**src/rtl/touch_pkg.sv**
```systemverilog
// Shared types and constants for the resistive-touch SPI poller.
// Optional macro TOUCH_AVG_EN: two readings per axis, averaged.
package touch_pkg;

  typedef logic [11:0] coord_t;

  localparam logic [7:0] CMD_X = 8'hD0;
  localparam logic [7:0] CMD_Y = 8'h90;

  localparam int FRAME_BITS      = 24;
  localparam int DATA_FIRST_EDGE = 10;
  localparam int DATA_LAST_EDGE  = 21;

  typedef enum logic [1:0] {ST_IDLE, ST_FRAME, ST_DONE} state_t;

`ifdef TOUCH_AVG_EN
  localparam int NUM_FRAMES = 4;

  // Frame order under one CS: X, X, Y, Y
  function automatic logic [7:0] frame_cmd(input logic [1:0] idx);
    return (idx < 2'd2) ? CMD_X : CMD_Y;
  endfunction
`else
  localparam int NUM_FRAMES = 2;

  function automatic logic [7:0] frame_cmd(input logic [1:0] idx);
    return (idx == 2'd0) ? CMD_X : CMD_Y;
  endfunction
`endif

endpackage

```
**src/rtl/touch_spi_frame.sv**
```systemverilog
// One 24-bit mode-0 SPI frame: sends the command byte, captures 12 result bits.
// A start while busy (issued on the last falling edge) chains frames seamlessly.
module touch_spi_frame
  import touch_pkg::*;
#(
  parameter int CLK_DIV = 25
) (
  input  logic       clk,
  input  logic       rst_n,
  input  logic       i_start,
  input  logic [7:0] i_cmd,
  input  logic       i_miso,
  output logic       o_sclk,
  output logic       o_mosi,
  output logic       o_done,
  output coord_t     o_result
);

  localparam int DW = (CLK_DIV > 1) ? $clog2(CLK_DIV) : 1;
  localparam logic [DW-1:0] DIV_LAST = DW'(CLK_DIV - 1);

  logic          r_busy;
  logic          r_sclk;
  logic [DW-1:0] r_div;
  logic [4:0]    r_bit;
  logic [7:0]    r_tx;
  coord_t        r_rx;

  logic w_phase_end, w_rise, w_fall, w_capture;

  assign w_phase_end = r_busy && (r_div == DIV_LAST);
  assign w_rise      = w_phase_end && !r_sclk;
  assign w_fall      = w_phase_end && r_sclk;
  assign w_capture   = w_rise && (r_bit >= 5'(DATA_FIRST_EDGE))
                              && (r_bit <= 5'(DATA_LAST_EDGE));
  assign o_done      = w_fall && (r_bit == 5'(FRAME_BITS));

  assign o_sclk   = r_sclk;
  assign o_mosi   = r_tx[7];
  assign o_result = r_rx;

  always_ff @(posedge clk or negedge rst_n) begin
    if (!rst_n) begin
      r_busy <= 1'b0;
      r_sclk <= 1'b0;
      r_div  <= '0;
      r_bit  <= '0;
      r_tx   <= '0;
      r_rx   <= '0;
    end else if (i_start) begin
      r_busy <= 1'b1;
      r_sclk <= 1'b0;
      r_div  <= '0;
      r_bit  <= 5'd1;
      r_tx   <= i_cmd;
    end else if (r_busy) begin
      if (w_phase_end) begin
        r_div  <= '0;
        r_sclk <= ~r_sclk;
      end else begin
        r_div  <= r_div + 1'b1;
      end
      if (w_capture) r_rx <= {r_rx[10:0], i_miso};
      // MOSI advances with SCLK falling; zero fill after the command byte
      if (w_fall) begin
        r_tx  <= {r_tx[6:0], 1'b0};
        r_bit <= r_bit + 1'b1;
        if (o_done) r_busy <= 1'b0;
      end
    end
  end

endmodule

```
**src/rtl/touch_spi_reader.sv**
```systemverilog
// XPT2046/ADS7846 poller: periodic pen check, X/Y frames under one CS, debounce.
// Optional macro TOUCH_AVG_EN: X,X,Y,Y frames with truncating 2-sample average.
module touch_spi_reader
  import touch_pkg::*;
#(
  parameter int CLK_DIV          = 25,
  parameter int SAMPLE_PERIOD    = 500000,
  parameter int DEBOUNCE_SAMPLES = 2
) (
  input  logic   clk,
  input  logic   rst_n,
  input  logic   pen_irq_n,
  output logic   spi_cs_n,
  output logic   spi_sclk,
  output logic   spi_mosi,
  input  logic   spi_miso,
  output coord_t x_touch,
  output coord_t y_touch,
  output logic   active,
  output logic   sample_valid
);

  localparam int BUSY_SPAN = (NUM_FRAMES * 48 + 1) * CLK_DIV + 2;
  localparam int PW  = $clog2(SAMPLE_PERIOD);
  localparam int HW  = (CLK_DIV > 1) ? $clog2(CLK_DIV) : 1;
  localparam int DBW = $clog2(DEBOUNCE_SAMPLES + 1);
  localparam logic [PW-1:0]  PER_LAST  = PW'(SAMPLE_PERIOD - 1);
  localparam logic [HW-1:0]  HOLD_LAST = HW'(CLK_DIV - 1);
  localparam logic [DBW-1:0] DB_MAX    = DBW'(DEBOUNCE_SAMPLES);

  if (CLK_DIV < 1) begin : g_bad_div
    $error("CLK_DIV must be >= 1");
  end
  if (DEBOUNCE_SAMPLES < 1) begin : g_bad_db
    $error("DEBOUNCE_SAMPLES must be >= 1");
  end
  if (SAMPLE_PERIOD <= BUSY_SPAN) begin : g_bad_period
    $error("SAMPLE_PERIOD too short: a tick could land mid-sample");
  end

  state_t         r_state, w_next;
  logic [PW-1:0]  r_period;
  logic [HW-1:0]  r_hold;
  logic [DBW-1:0] r_db_cnt, w_db_next;
  logic [1:0]     r_idx;
  logic [12:0]    r_x_sum, r_y_sum;
  logic           r_pen_meta, r_pen_sync;
  logic           r_cs_n;
  coord_t         r_x_touch, r_y_touch;
  logic           r_active, r_sample_valid;

  logic       w_tick, w_pen_dn, w_start, w_frame_done;
  logic [7:0] w_cmd;
  coord_t     w_result;

  assign w_tick    = (r_period == PER_LAST);
  assign w_pen_dn  = ~r_pen_sync;
  assign w_db_next = (r_db_cnt == DB_MAX) ? r_db_cnt : r_db_cnt + 1'b1;

  assign spi_cs_n     = r_cs_n;
  assign x_touch      = r_x_touch;
  assign y_touch      = r_y_touch;
  assign active       = r_active;
  assign sample_valid = r_sample_valid;

  touch_spi_frame #(.CLK_DIV(CLK_DIV)) u_frame (
    .clk      (clk),
    .rst_n    (rst_n),
    .i_start  (w_start),
    .i_cmd    (w_cmd),
    .i_miso   (spi_miso),
    .o_sclk   (spi_sclk),
    .o_mosi   (spi_mosi),
    .o_done   (w_frame_done),
    .o_result (w_result)
  );

  always_ff @(posedge clk or negedge rst_n) begin
    if (!rst_n) r_state <= ST_IDLE;
    else        r_state <= w_next;
  end

  always_comb begin
    w_next  = r_state;
    w_start = 1'b0;
    w_cmd   = CMD_X;
    case (r_state)
      ST_IDLE: if (w_tick && w_pen_dn) begin
        w_next  = ST_FRAME;
        w_start = 1'b1;
        w_cmd   = frame_cmd(2'd0);
      end
      ST_FRAME: if (w_frame_done) begin
        if (r_idx == 2'(NUM_FRAMES - 1)) begin
          w_next = ST_DONE;
        end else begin
          // next frame starts on this falling edge so CS never gaps
          w_start = 1'b1;
          w_cmd   = frame_cmd(r_idx + 2'd1);
        end
      end
      ST_DONE: if (r_hold == HOLD_LAST) w_next = ST_IDLE;
      default: w_next = ST_IDLE;
    endcase
  end

  always_ff @(posedge clk or negedge rst_n) begin
    if (!rst_n) begin
      r_period       <= '0;
      r_hold         <= '0;
      r_db_cnt       <= '0;
      r_idx          <= '0;
      r_x_sum        <= '0;
      r_y_sum        <= '0;
      r_pen_meta     <= 1'b1;
      r_pen_sync     <= 1'b1;
      r_cs_n         <= 1'b1;
      r_x_touch      <= '0;
      r_y_touch      <= '0;
      r_active       <= 1'b0;
      r_sample_valid <= 1'b0;
    end else begin
      r_period       <= w_tick ? '0 : r_period + 1'b1;
      r_pen_meta     <= pen_irq_n;
      r_pen_sync     <= r_pen_meta;
      r_sample_valid <= 1'b0;
      case (r_state)
        ST_IDLE: if (w_tick) begin
          if (w_pen_dn) begin
            r_cs_n <= 1'b0;
            r_idx  <= '0;
          end else begin
            r_db_cnt <= '0;
            r_active <= 1'b0;
          end
        end
        ST_FRAME: if (w_frame_done) begin
          r_idx  <= r_idx + 2'd1;
          r_hold <= '0;
`ifdef TOUCH_AVG_EN
          case (r_idx)
            2'd0:    r_x_sum <= {1'b0, w_result};
            2'd1:    r_x_sum <= r_x_sum + {1'b0, w_result};
            2'd2:    r_y_sum <= {1'b0, w_result};
            default: r_y_sum <= r_y_sum + {1'b0, w_result};
          endcase
`else
          // stored pre-doubled so both builds publish sum[12:1]
          if (r_idx[0]) r_y_sum <= {w_result, 1'b0};
          else          r_x_sum <= {w_result, 1'b0};
`endif
        end
        ST_DONE: begin
          if (r_hold == HOLD_LAST) begin
            r_cs_n   <= 1'b1;
            r_db_cnt <= w_db_next;
            if (w_db_next == DB_MAX) begin
              r_x_touch      <= r_x_sum[12:1];
              r_y_touch      <= r_y_sum[12:1];
              r_sample_valid <= 1'b1;
              r_active       <= 1'b1;
            end
          end else begin
            r_hold <= r_hold + 1'b1;
          end
        end
        default: ;
      endcase
    end
  end

endmodule

```
**config.mk**
```make
export PLATFORM = ihp-sg13g2
export DESIGN_NAME = touch_spi_reader
export DESIGN_NICKNAME = d
export VERILOG_FILES = /design/src/rtl/touch_pkg.sv /design/src/rtl/touch_spi_frame.sv /design/src/rtl/touch_spi_reader.sv
export SDC_FILE = /design/constraint.sdc
export NUM_CORES = 1
export LEC_CHECK = 0
export ABC_AREA = 1
export BUFFER_PORTS_ARGS = -buffer_cell sg13g2_buf_1
export CORE_MARGIN = 18
export CORE_UTILIZATION = 26
export CTS_CLUSTER_DIAMETER = 200
export DETAILED_ROUTE_END_ITERATION = 7
export PLACE_DENSITY_LB_ADDON = 0.08
export SKIP_LAST_GASP = 1
export SLEW_MARGIN = 40
export SYNTH_ARGS = -nofsm -noshare
export SYNTH_HDL_FRONTEND = slang
export SYNTH_HIERARCHICAL = 1
export SYNTH_SLANG_ARGS = --single-unit
```
**constraint.sdc**
```tcl
create_clock -name clk -period 2.75 [get_ports clk]
set_input_delay 0.1375 -clock clk [delete_from_list [all_inputs] [get_ports clk]]
set_output_delay 0.1375 -clock clk [all_outputs]
set_load 0.01 [all_outputs]
```
==> impl_metrics.json, run 1 <==
{
  "required_ns": 2.99,
  "grt_pass1_vias": 3845,
  "multi_input_area_mm2": 0.002992,
  "cts_made_buffers": 49,
  "cp_max_fo": 8,
  "grt_max_degree": 17,
  "grt_setup_unrepaired": "no",
  "clk_pin_slew_worst_paths_ns": 0.02,
  "finalSetupViolCount": 0,
  "max_slew_margin": 0.8541,
  "regArea_mm2": 0.005634,
  "hp-class": "in -> async",
  "cts_max_level": 5,
  "hold_buffers": 2,
  "die_y_um": 222.8,
  "cp-start-kind": "register",
  "syn_inst": 504,
  "fmax_mhz": 520.9,
  "drv_fanout": 1,
  "fp-row-count": 49,
  "status": "finished with violations",
  "syn_avg_cell_area_um2": 18.01,
  "drive_gt1_frac": 0.1051,
  "routed_wl_um": 15500,
  "gp_congestion": 0.4543,
  "drc": 0,
  "failed_checks": "max-fanout violations",
  "vias": 3553,
  "r2r_end": "u_frame/o_result[11]$_DFFE_PN0P_",
  "stdcell_count": 628,
  "grt_first_pass_wirelength_um": 24950,
  "viasPerCell": 5.658,
  "crit_type": "reg -> reg",
  "ys.flop_type": "dfrbpq_1",
  "cts.path.max_buffers": 3,
  "reg2reg_depth": 15,
  "insertedDiodeCount": 0,
  "io_pins": 33,
  "powerDensity_mw_per_mm2": 421.6,
  "syn_area_mm2": 0.009076,
  "cts_tree": "built",
  "cap_violations": 0,
  "tightest_slew_ns": 0.3658,
  "clock_sinks": 115,
  "coreArea_mm2": 0.03450,
  "io_buffers": 32,
  "skew_ns": 0.005416,
  "cts_setup_buffers": 0,
  "final_cell_mix": "dfrbpq_1, nand2_1, inv_1",
  "wire_per_inst_um": 24.68,
  "nWellTaps": 0,
  "finalCritPeriodShare": 0.6981,
  "yosys_warnings": 4,
  "start_util": 0.2631,
  "fp.dieW_um": 222.8,
  "post-place-cells": 564,
  "maxSlewViolCount": 0,
  "endpoint_kind": "register",
  "synth_cell_types": 31,
  "r2r_slack_ns": 0.83,
  "clkLatencyLatePin_ns": 0.37,
  "groute.usage.overall": 0.04425,
  "dr_wl_metal3_um": 7034,
  "synthToLayoutAreaGrowth_pct": 22.27,
  "fin_crit_ns": 1.920,
  "num-fill-cells": 2275,
  "r2r_start": "r_period[15]$_DFF_PN0_",
  "dp_hpwl_um": 11390,
  "root_buffer": "buf_8",
  "power_w": 0.004678,
  "final_common_cell": "dfrbpq_1",
  "cts_resized": 0,
  "totalNegativeSetupSlack_ns": 0,
  "leakage_nw": 1522,
  "crit_end": "u_frame/o_result[11]$_DFFE_PN0P_",
  "route.metal4.wl_um": 139,
  "antenna_found_initial": 0,
  "hold_viol": 0,
  "detail-route-antenna-nets": 0,
  "dieArea_mm2": 0.04965,
  "arrival_ns": 2.16,
  "synth_seq_cells": 115,
  "wl_metal2_um": 8326,
  "finalNetCount": 621,
  "irDropWorstVdd_v": 0.005637,
  "seq_area_frac_synth": 0.6208,
  "gr-total-overflow": 0,
  "drt_iter0_drc": 116,
  "crit_start": "r_period[15]$_DFF_PN0_",
  "drt_first_pass_iters": 5
}
## synthesized netlist by cell type, types with 3 or more instances
master,n,share of area
nor4_1,6,0.0072
nand2_2,5,0.0060
nor3_2,3,0.0054
nand4_1,5,0.0060
xor2_1,4,0.0064
a21oi_1,21,0.021
o21ai_1,51,0.051
inv_1,57,0.034
buf_4,3,0.0048
nor3_1,4,0.0040
nor2_2,3,0.0036
nor2b_1,9,0.0090
nand2_1,108,0.086
buf_1,9,0.0072
mux2_1,24,0.048
nand3_1,30,0.030
xnor2_1,5,0.0080
nand2b_1,8,0.0080
nor2_1,19,0.015
dfrbpq_1,115,0.62
## metal layers
| metal | global-route usage | share of wire | vias to the layer above |
|---|---|---|---|
| Metal1 | - | - | 1976 |
| Metal2 | 0.1060 | 0.54 | 1557 |
| Metal3 | 0.07416 | 0.45 | 20 |
| Metal4 | 0 | 0.0090 | 0 |
| Metal5 | 0 | 0 | - |
## stage by stage
stage	util	instance area, µm²	worst slack, ns	hold WS, ns
global placement	0.2751	9489	0.7826	0.1867
floorplan	-	9112	1.170	0.1836
detailed placement	0.2751	9489	0.7662	0.1861
CTS	0.3217	11100	0.7455	0.1181
global route	0.3217	11100	0.4934	0.1240
finish	0.3217	11100	0.8302	0.09861
## how the worst min path moves through the flow
stage | startpoint | to | depth (start not counted)
6_report | rst_n | y_touch[5]$_DFFE_PN0P_ | 1
5_1_grt | rst_n | y_touch[5]$_DFFE_PN0P_ | 1
2_1_floorplan | r_pen_meta$_DFF_PN1_ | r_pen_sync$_DFF_PN1_ | 0
3_3_place_gp | r_pen_meta$_DFF_PN1_ | r_pen_sync$_DFF_PN1_ | 0
4_1_cts | rst_n | y_touch[5]$_DFFE_PN0P_ | 1
3_5_place_dp | r_pen_meta$_DFF_PN1_ | r_pen_sync$_DFF_PN1_ | 0
## logic make-up (layout without fill, tap and decap cells)
| group | Yosys count | after routing | synth area share |
|---|---|---|---|
| xor+xnor | 9 | 9 | 0.01439 |
| other cells | 2 | 7 | 0.001599 |
| mux | 24 | 24 | 0.04798 |
| flops | 115 | 115 | 0.6208 |
| buf+inv | 71 | 190 | 0.04798 |
| compound gates | 73 | 73 | 0.07337 |
| simple gates | 210 | 210 | 0.1939 |
## layout make-up
| type | instances | area share |
|---|---|---|
| Clock buffer | 49 | 0.1355 |
| Clock inverter | 13 | 0.006377 |
| Tie cell | 7 | 0.004578 |
| Sequential cell | 115 | 0.5077 |
| Inverter | 58 | 0.02861 |
| Multi-Input combinational cell | 316 | 0.2696 |
| Timing Repair Buffer | 70 | 0.04758 |
## registers in the layout, indices dropped and copies added (netlist names), 5 cells and up
| register | cells |
|---|---|
| u_frame/r_div | 5 |
| r_hold | 5 |
| r_period | 19 |
| u_frame/o_result | 12 |
| u_frame/r_bit | 5 |
| y_touch | 12 |
| r_y_sum | 12 |
| u_frame/r_tx | 8 |
| r_x_sum | 12 |
| x_touch | 12 |
## worst max-delay path, cell delays in order (launching register included)
cell	delay (ns)
dfrbpq_1	0.20
nand2_1	0.09
nor2b_1	0.12
inv_1	0.05
nor4_1	0.17
nand3_1	0.18
inv_1	0.12
nand2_1	0.15
nand2_1	0.08
inv_1	0.10
nand2_1	0.09
nor2_2	0.10
nand2_2	0.10
buf_1	0.15
nand2_1	0.07
nand2_1	0.03
## power breakdown
part           switching [W]  internal (W)
registers        0.000000319       0.00224
clock network       0.000667       0.00173
logic              0.0000248    0.00000621
(Power assumes the default switching activity.)
==> run 2, diff against run 1 <==
==> constraint.sdc (replaced) <==
create_clock -name clk -period 1.8 [get_ports clk]
set_input_delay 0.09 -clock clk [delete_from_list [all_inputs] [get_ports clk]]
set_output_delay 0.09 -clock clk [all_outputs]
set_load 0.01 [all_outputs]
==> impl_metrics.json, run 2 (same netlist as run 1, synthesis figures left out) <==
{
  "p_seq_frac": 0.479,
  "root_buffer": "buf_8",
  "critPathSlowestCell": "dfrbpq_1",
  "largest_reg_flops": 19,
  "max_slew_margin": 0.8864,
  "clock_sinks": 115,
  "hold_slack_ns": 0.1146,
  "finalCritPeriodShare": 0.8839,
  "leakage_nw": 1513,
  "vias": 3634,
  "power.switching_w": 0.001067,
  "fmax_mhz": 628.5,
  "nWellTaps": 0,
  "top_register": "r_period",
  "final_util": 0.3283,
  "path_cells": "nand2_1 > nor2_2 > nand2_2 > nor2_2 > nand2_1 > nor3_2 > inv_1 > nor2_1 > nand2_1 > buf_2 > o21ai_1",
  "fp-row-count": 49,
  "drive_gt1_frac": 0.1283,
  "gr-total-overflow": 0,
  "clkPwrFrac": 0.514,
  "dieArea_mm2": 0.04965,
  "hp-class": "in -> async",
  "fin_crit_ns": 1.591,
  "crit_top_cell": "nand2_1",
  "grt_first_pass_wirelength_um": 24440,
  "crit_type": "reg -> reg",
  "io_buffers": 32,
  "cts_tree": "built",
  "worst_slack_ns": 0.2089,
  "io_pins": 33,
  "final_cell_mix": "dfrbpq_1, nand2_1, buf_1",
  "arrival_ns": 1.82,
  "p_comb_frac": 0.007,
  "p_int_w": 0.006089,
  "fp.dieW_um": 222.8,
  "required_ns": 2.03,
  "antenna_found_initial": 0,
  "cts_max_level": 5,
  "num-fill-cells": 2254,
  "finalSetupViolCount": 0,
  "clkLatencyLatePin_ns": 0.37,
  "dp_hpwl_um": 11260,
  "tightest_slew_ns": 0.2847,
  "final_common_cell": "dfrbpq_1",
  "synthToLayoutAreaGrowth_pct": 24.77,
  "wire_per_inst_um": 23.87,
  "cp-start-kind": "register",
  "viasPerCell": 5.617,
  "routed_wl_um": 15450,
  "detail-route-antenna-nets": 0,
  "irDropWorstVdd_v": 0.01681,
  "drt_iter0_drc": 111,
  "start_util": 0.2631,
  "drc": 0,
  "groute.usage.overall": 0.04325,
  "drt_first_pass_iters": 4,
  "status": "finished with violations",
  "grt_pass1_vias": 3829,
  "cts_made_buffers": 49,
  "dp_slack_ns": 0.05544,
  "coreArea_mm2": 0.03450,
  "crit_path_max_incr_delay_ns": 0.21,
  "power_w": 0.007158,
  "finalNetCount": 640,
  "die_y_um": 222.8,
  "cts.path.max_buffers": 3,
  "clk_pin_slew_worst_paths_ns": 0.02,
  "swShare": 0.1491,
  "drv_fanout": 1,
  "endpoint_kind": "register",
  "powerDensity_mw_per_mm2": 632.1,
  "grt_max_degree": 17,
  "failed_checks": "max-fanout violations",
  "insertedDiodeCount": 0,
  "skew_ns": 0.01331,
  "gp_congestion": 0.4543,
  "maxSlewViolCount": 0,
  "cap_violations": 0,
  "cp_max_fo": 8,
  "hold_viol": 0
}
==> run 2: cell count changes in the layout (fill, tap and decap cells not counted) <==
cell / previous run / this run
buf_2: 1 / 9
buf_1: 67 / 74
buf_4: 0 / 3
nor4_1: 6 / 4
nor4_2: 0 / 2
buf_8: 33 / 34
nor2_1: 19 / 18
nor2_2: 3 / 4
nor2b_1: 9 / 8
nor2b_2: 2 / 3
nor3_1: 4 / 3
nor3_2: 3 / 4
==> run 2: worst max-delay path: cells and delay by family, from the launching register on <==
kind	cells	cell delay, ns
flops	1	0.21
buf+inv	2	0.24
simple gates	8	0.90
compound gates	1	0.11
==> run 2: stage by stage <==
| step | cell area [µm²] | instances | TNS, ns |
|---|---|---|---|
| floorplan | 9112 | 509 | 0 |
| global placement | 9656 | 580 | 0 |
| detailed placement | 9656 | 580 | 0 |
| CTS | 11260 | 644 | 0 |
| global route | 11320 | 647 | -0.0002454 |
| finish | 11320 | 647 | 0 |
==> run 2: layout make-up <==
type	count	area [µm²]	area share
tie	7	50.80	0.004486
multi-input combinational	316	3028	0.2674
timing repair buffer	89	718.5	0.06345
clock buffer	49	1504	0.1328
clock inverter	13	70.76	0.006249
inverter	58	317.5	0.02804
sequential	115	5634	0.4975
==> run 2: final timing paths <==
check                                               from  slack [ns]                           end  cells past startpoint
worst max-delay path            u_frame/r_busy$_DFF_PN0_        0.21        r_y_sum[8]$_DFFE_PN0P_                     11
worst max register to register  u_frame/r_busy$_DFF_PN0_        0.21        r_y_sum[8]$_DFFE_PN0P_                     11
worst min-delay path                               rst_n        0.11        r_x_sum[6]$_DFFE_PN0P_                      1
min in group clk                    r_pen_meta$_DFF_PN1_        0.19          r_pen_sync$_DFF_PN1_                      0
max in group asynchronous                          rst_n        1.19  u_frame/r_div[2]$_DFFE_PN0P_                      3
worst min register to register      r_pen_meta$_DFF_PN1_        0.19          r_pen_sync$_DFF_PN1_                      0
==> run 2: layer usage <==
metal | vias up | wire length [µm] | global-route usage
Metal1 | 2010 | - | -
Metal2 | 1610 | 7962 | 0.09746
Metal3 | 14 | 7421 | 0.07731
Metal4 | 0 | 62 | 0
Metal5 | - | 0 | 0
==> run 2: what timing repair did <==
item                                    in CTS  in global routing
hold buffers                                 2                  0
hold endpoints to repair                     2                  0
resized for setup                            0                  6
setup buffers                                0                  3
endpoints found under the setup margin       0                 42
==> run 2: power by group through the flow <==
| stage | registers, W | logic, W | clock network, W |
|---|---|---|---|
| 2_1_floorplan | 0.00346 | 0.00000216 | 0 |
| 3_3_place_gp | 0.00345 | 0.0000507 | 0 |
| 3_5_place_dp | 0.00345 | 0.0000503 | 0 |
| 4_1_cts | 0.00343 | 0.0000533 | 0.00374 |
| 5_1_grt | 0.00343 | 0.0000583 | 0.00387 |
| 6_report | 0.00343 | 0.0000508 | 0.00368 |
==> run 3, diff against run 2 <==
--- a/config.mk
+++ b/config.mk
@@ -11,10 +11,9 @@
 export CORE_UTILIZATION = 26
 export CTS_CLUSTER_DIAMETER = 200
 export DETAILED_ROUTE_END_ITERATION = 7
-export PLACE_DENSITY_LB_ADDON = 0.08
+export PLACE_DENSITY_LB_ADDON = 0.15
 export SKIP_LAST_GASP = 1
 export SLEW_MARGIN = 40
 export SYNTH_ARGS = -nofsm -noshare
 export SYNTH_HDL_FRONTEND = slang
-export SYNTH_HIERARCHICAL = 1
 export SYNTH_SLANG_ARGS = --single-unit
==> impl_metrics.json, run 3 <==
{
  "status": "finished with violations",
  "failed_checks": "max-fanout violations",
  "finalCritPeriodShare": 0.9031,
  "synth-simple-area-share": 0.1507,
  "finalNetCount": 541,
  "synthTopCellsByArea": "dfrbpq_1, mux2_1, o21ai_1, nand2_1, inv_1",
  "hold_viol": 0,
  "critPathSlowestCell": "dfrbpq_1",
  "tightest_slew_ns": 0.3340,
  "syn_avg_cell_area_um2": 19.16,
  "synthXorXnorAreaFrac": 0.02238,
  "syn_inst": 440,
  "grt_first_pass_wirelength_um": 21950,
  "final_cell_area_mm2": 0.009814,
  "top_layer": "Metal4",
  "worst_slack_ns": 0.1744,
  "synth_most_common_cell": "dfrbpq_1",
  "fp.dieW_um": 216.1,
  "gp_congestion": 0.4610,
  "required_ns": 1.98,
  "start_util": 0.2643,
  "ys.flop_type": "dfrbpq_1",
  "largest_reg_flops": 19,
  "maxSlewViolCount": 0,
  "cp_top_family": "simple AND/OR/NAND/NOR gates",
  "synth_commonest_cells": "dfrbpq_1, nand2_1, inv_1",
  "vias": 3139,
  "cts.path.max_buffers": 2,
  "dp_slack_ns": 0.08869,
  "synth_cell_types": 24,
  "gr-total-overflow": 0,
  "route.metal4.wl_um": 21,
  "irDropWorstVdd_v": 0.009156,
  "synth_seq_cells": 111,
  "antenna_found_initial": 0,
  "groute.usage.overall": 0.04085,
  "crit_buf_inv": 0,
  "stdcell_count": 536,
  "coreArea_mm2": 0.03189,
  "skew_ns": 0.01224,
  "top_register": "r_period",
  "final_cell_mix": "dfrbpq_1, buf_1, inv_1, nand2_1, o21ai_1",
  "cp-start-kind": "register",
  "fin_crit_ns": 1.626,
  "die_y_um": 216.1,
  "synthMuxAreaShare": 0.05596,
  "synth_compound_area_frac": 0.07942,
  "drt_first_pass_iters": 4,
  "synth_largest_area_cell": "dfrbpq_1",
  "leakage_nw": 1431,
  "grt_setup_unrepaired": "yes",
  "arrival_ns": 1.81,
  "clk_pin_slew_worst_paths_ns": 0.03,
  "dieArea_mm2": 0.04668,
  "synth_top_area_share": 0.6451,
  "insertedDiodeCount": 0,
  "wl_metal2_um": 6827,
  "clock_sinks": 111,
  "io_buffers": 32,
  "wire_per_inst_um": 25.21,
  "drv_fanout": 1,
  "viasPerCell": 5.856,
  "nWellTaps": 0,
  "dr_wl_metal3_um": 6665,
  "max_slew_margin": 0.8668,
  "cts_tree": "built",
  "yosys_warnings": 1,
  "finalSetupViolCount": 0,
  "cap_violations": 0,
  "place_area_mm2": 0.008983,
  "synth_fp_nets": 444,
  "post-place-cells": 513,
  "final_common_cell": "dfrbpq_1",
  "hp-class": "reg -> reg",
  "fmax_mhz": 615.1,
  "grt_pass1_vias": 3485,
  "syn_area_mm2": 0.008430,
  "clkLatencyLatePin_ns": 0.30,
  "cts_made_buffers": 17,
  "cp_max_fo": 4,
  "drc": 0,
  "crit_top_cell": "nor3_2",
  "cts_max_level": 4,
  "synth_comb_area_leader": "simple AND/OR/NAND/NOR gates",
  "path_cells": "nand2_2 > nor3_2 > nand4_1 > nor3_2 > nand3_1 > nor3_2 > nand3_1 > nor3_2 > nand2_2 > nand2_2 > nor2b_2",
  "drt_iter0_drc": 83,
  "synthToLayoutAreaGrowth_pct": 16.42,
  "powerDensity_mw_per_mm2": 549.1,
  "root_buffer": "buf_8",
  "drive_gt1_frac": 0.07463,
  "detail-route-antenna-nets": 0,
  "dp_hpwl_um": 10360,
  "fp-row-count": 47,
  "routed_wl_um": 13510,
  "grt_max_degree": 17,
  "crit_path_max_incr_delay_ns": 0.21,
  "io_pins": 33,
  "crit_type": "reg -> reg",
  "seq_area_frac_synth": 0.6451,
  "endpoint_kind": "register"
}
[run 3: timing repair]
item / in CTS / in global routing
setup buffers: 0 / 3
resized for setup: 0 / 4
endpoints found under the hold margin: 2 / 0
endpoints found under the setup margin: 0 / 14
hold buffers: 2 / 0
[run 3: kinds of logic after synthesis]
| family | after synthesis |
|---|---|
| compound gates | 73 |
| xor+xnor | 13 |
| buf+inv | 68 |
| flops | 111 |
| mux | 26 |
| simple gates | 149 |
[run 3: final cells by class]
cell class,instances,area (µm²)
clock buffer,17,749.3
clock inverter,1,5.443
fill,2079,22080
inverter,59,321.1
multi-input combinational,261,2620
sequential,111,5438
timing repair buffer,87,680.4
[run 3: through the flow]
step / total power (W) / hold WS, ns / TNS, ns / util
floorplan: 0.003363 / 0.1408 / 0 / -
global placement: 0.003408 / 0.1870 / 0 / 0.2817
detailed placement: 0.003408 / 0.1904 / 0 / 0.2817
CTS: 0.005444 / 0.1895 / 0 / 0.3063
global route: 0.005530 / 0.2045 / -0.03102 / 0.3077
finish: 0.005389 / 0.1945 / 0 / 0.3077
[run 3: power by group]
group | switching [W] | internal [W]
logic | 0.0000371 | 0.0000114
registers | 0.00000102 | 0.00333
clock network | 0.000678 | 0.00133
total | 0.000716 | 0.00467
[run 3: final timing paths]
path	startpoint	to	slack, ns	depth (start not counted)
max	r_period[0]$_DFF_PN0_	r_period[18]$_DFF_PN0_	0.17	11
min	r_pen_meta$_DFF_PN1_	r_pen_sync$_DFF_PN1_	0.19	0
max reg2reg	r_period[0]$_DFF_PN0_	r_period[18]$_DFF_PN0_	0.17	11
min reg2reg	r_pen_meta$_DFF_PN1_	r_pen_sync$_DFF_PN1_	0.19	0
max in group asynchronous	rst_n	x_touch[9]$_DFFE_PN0P_	1.09	3
min in group asynchronous	rst_n	r_period[7]$_DFF_PN0_	0.23	2
[run 3: metal layers]
metal,GRT usage,vias up
Metal1,-,1727
Metal2,0.09123,1406
Metal3,0.07377,6
Metal4,0,0
Metal5,0,-
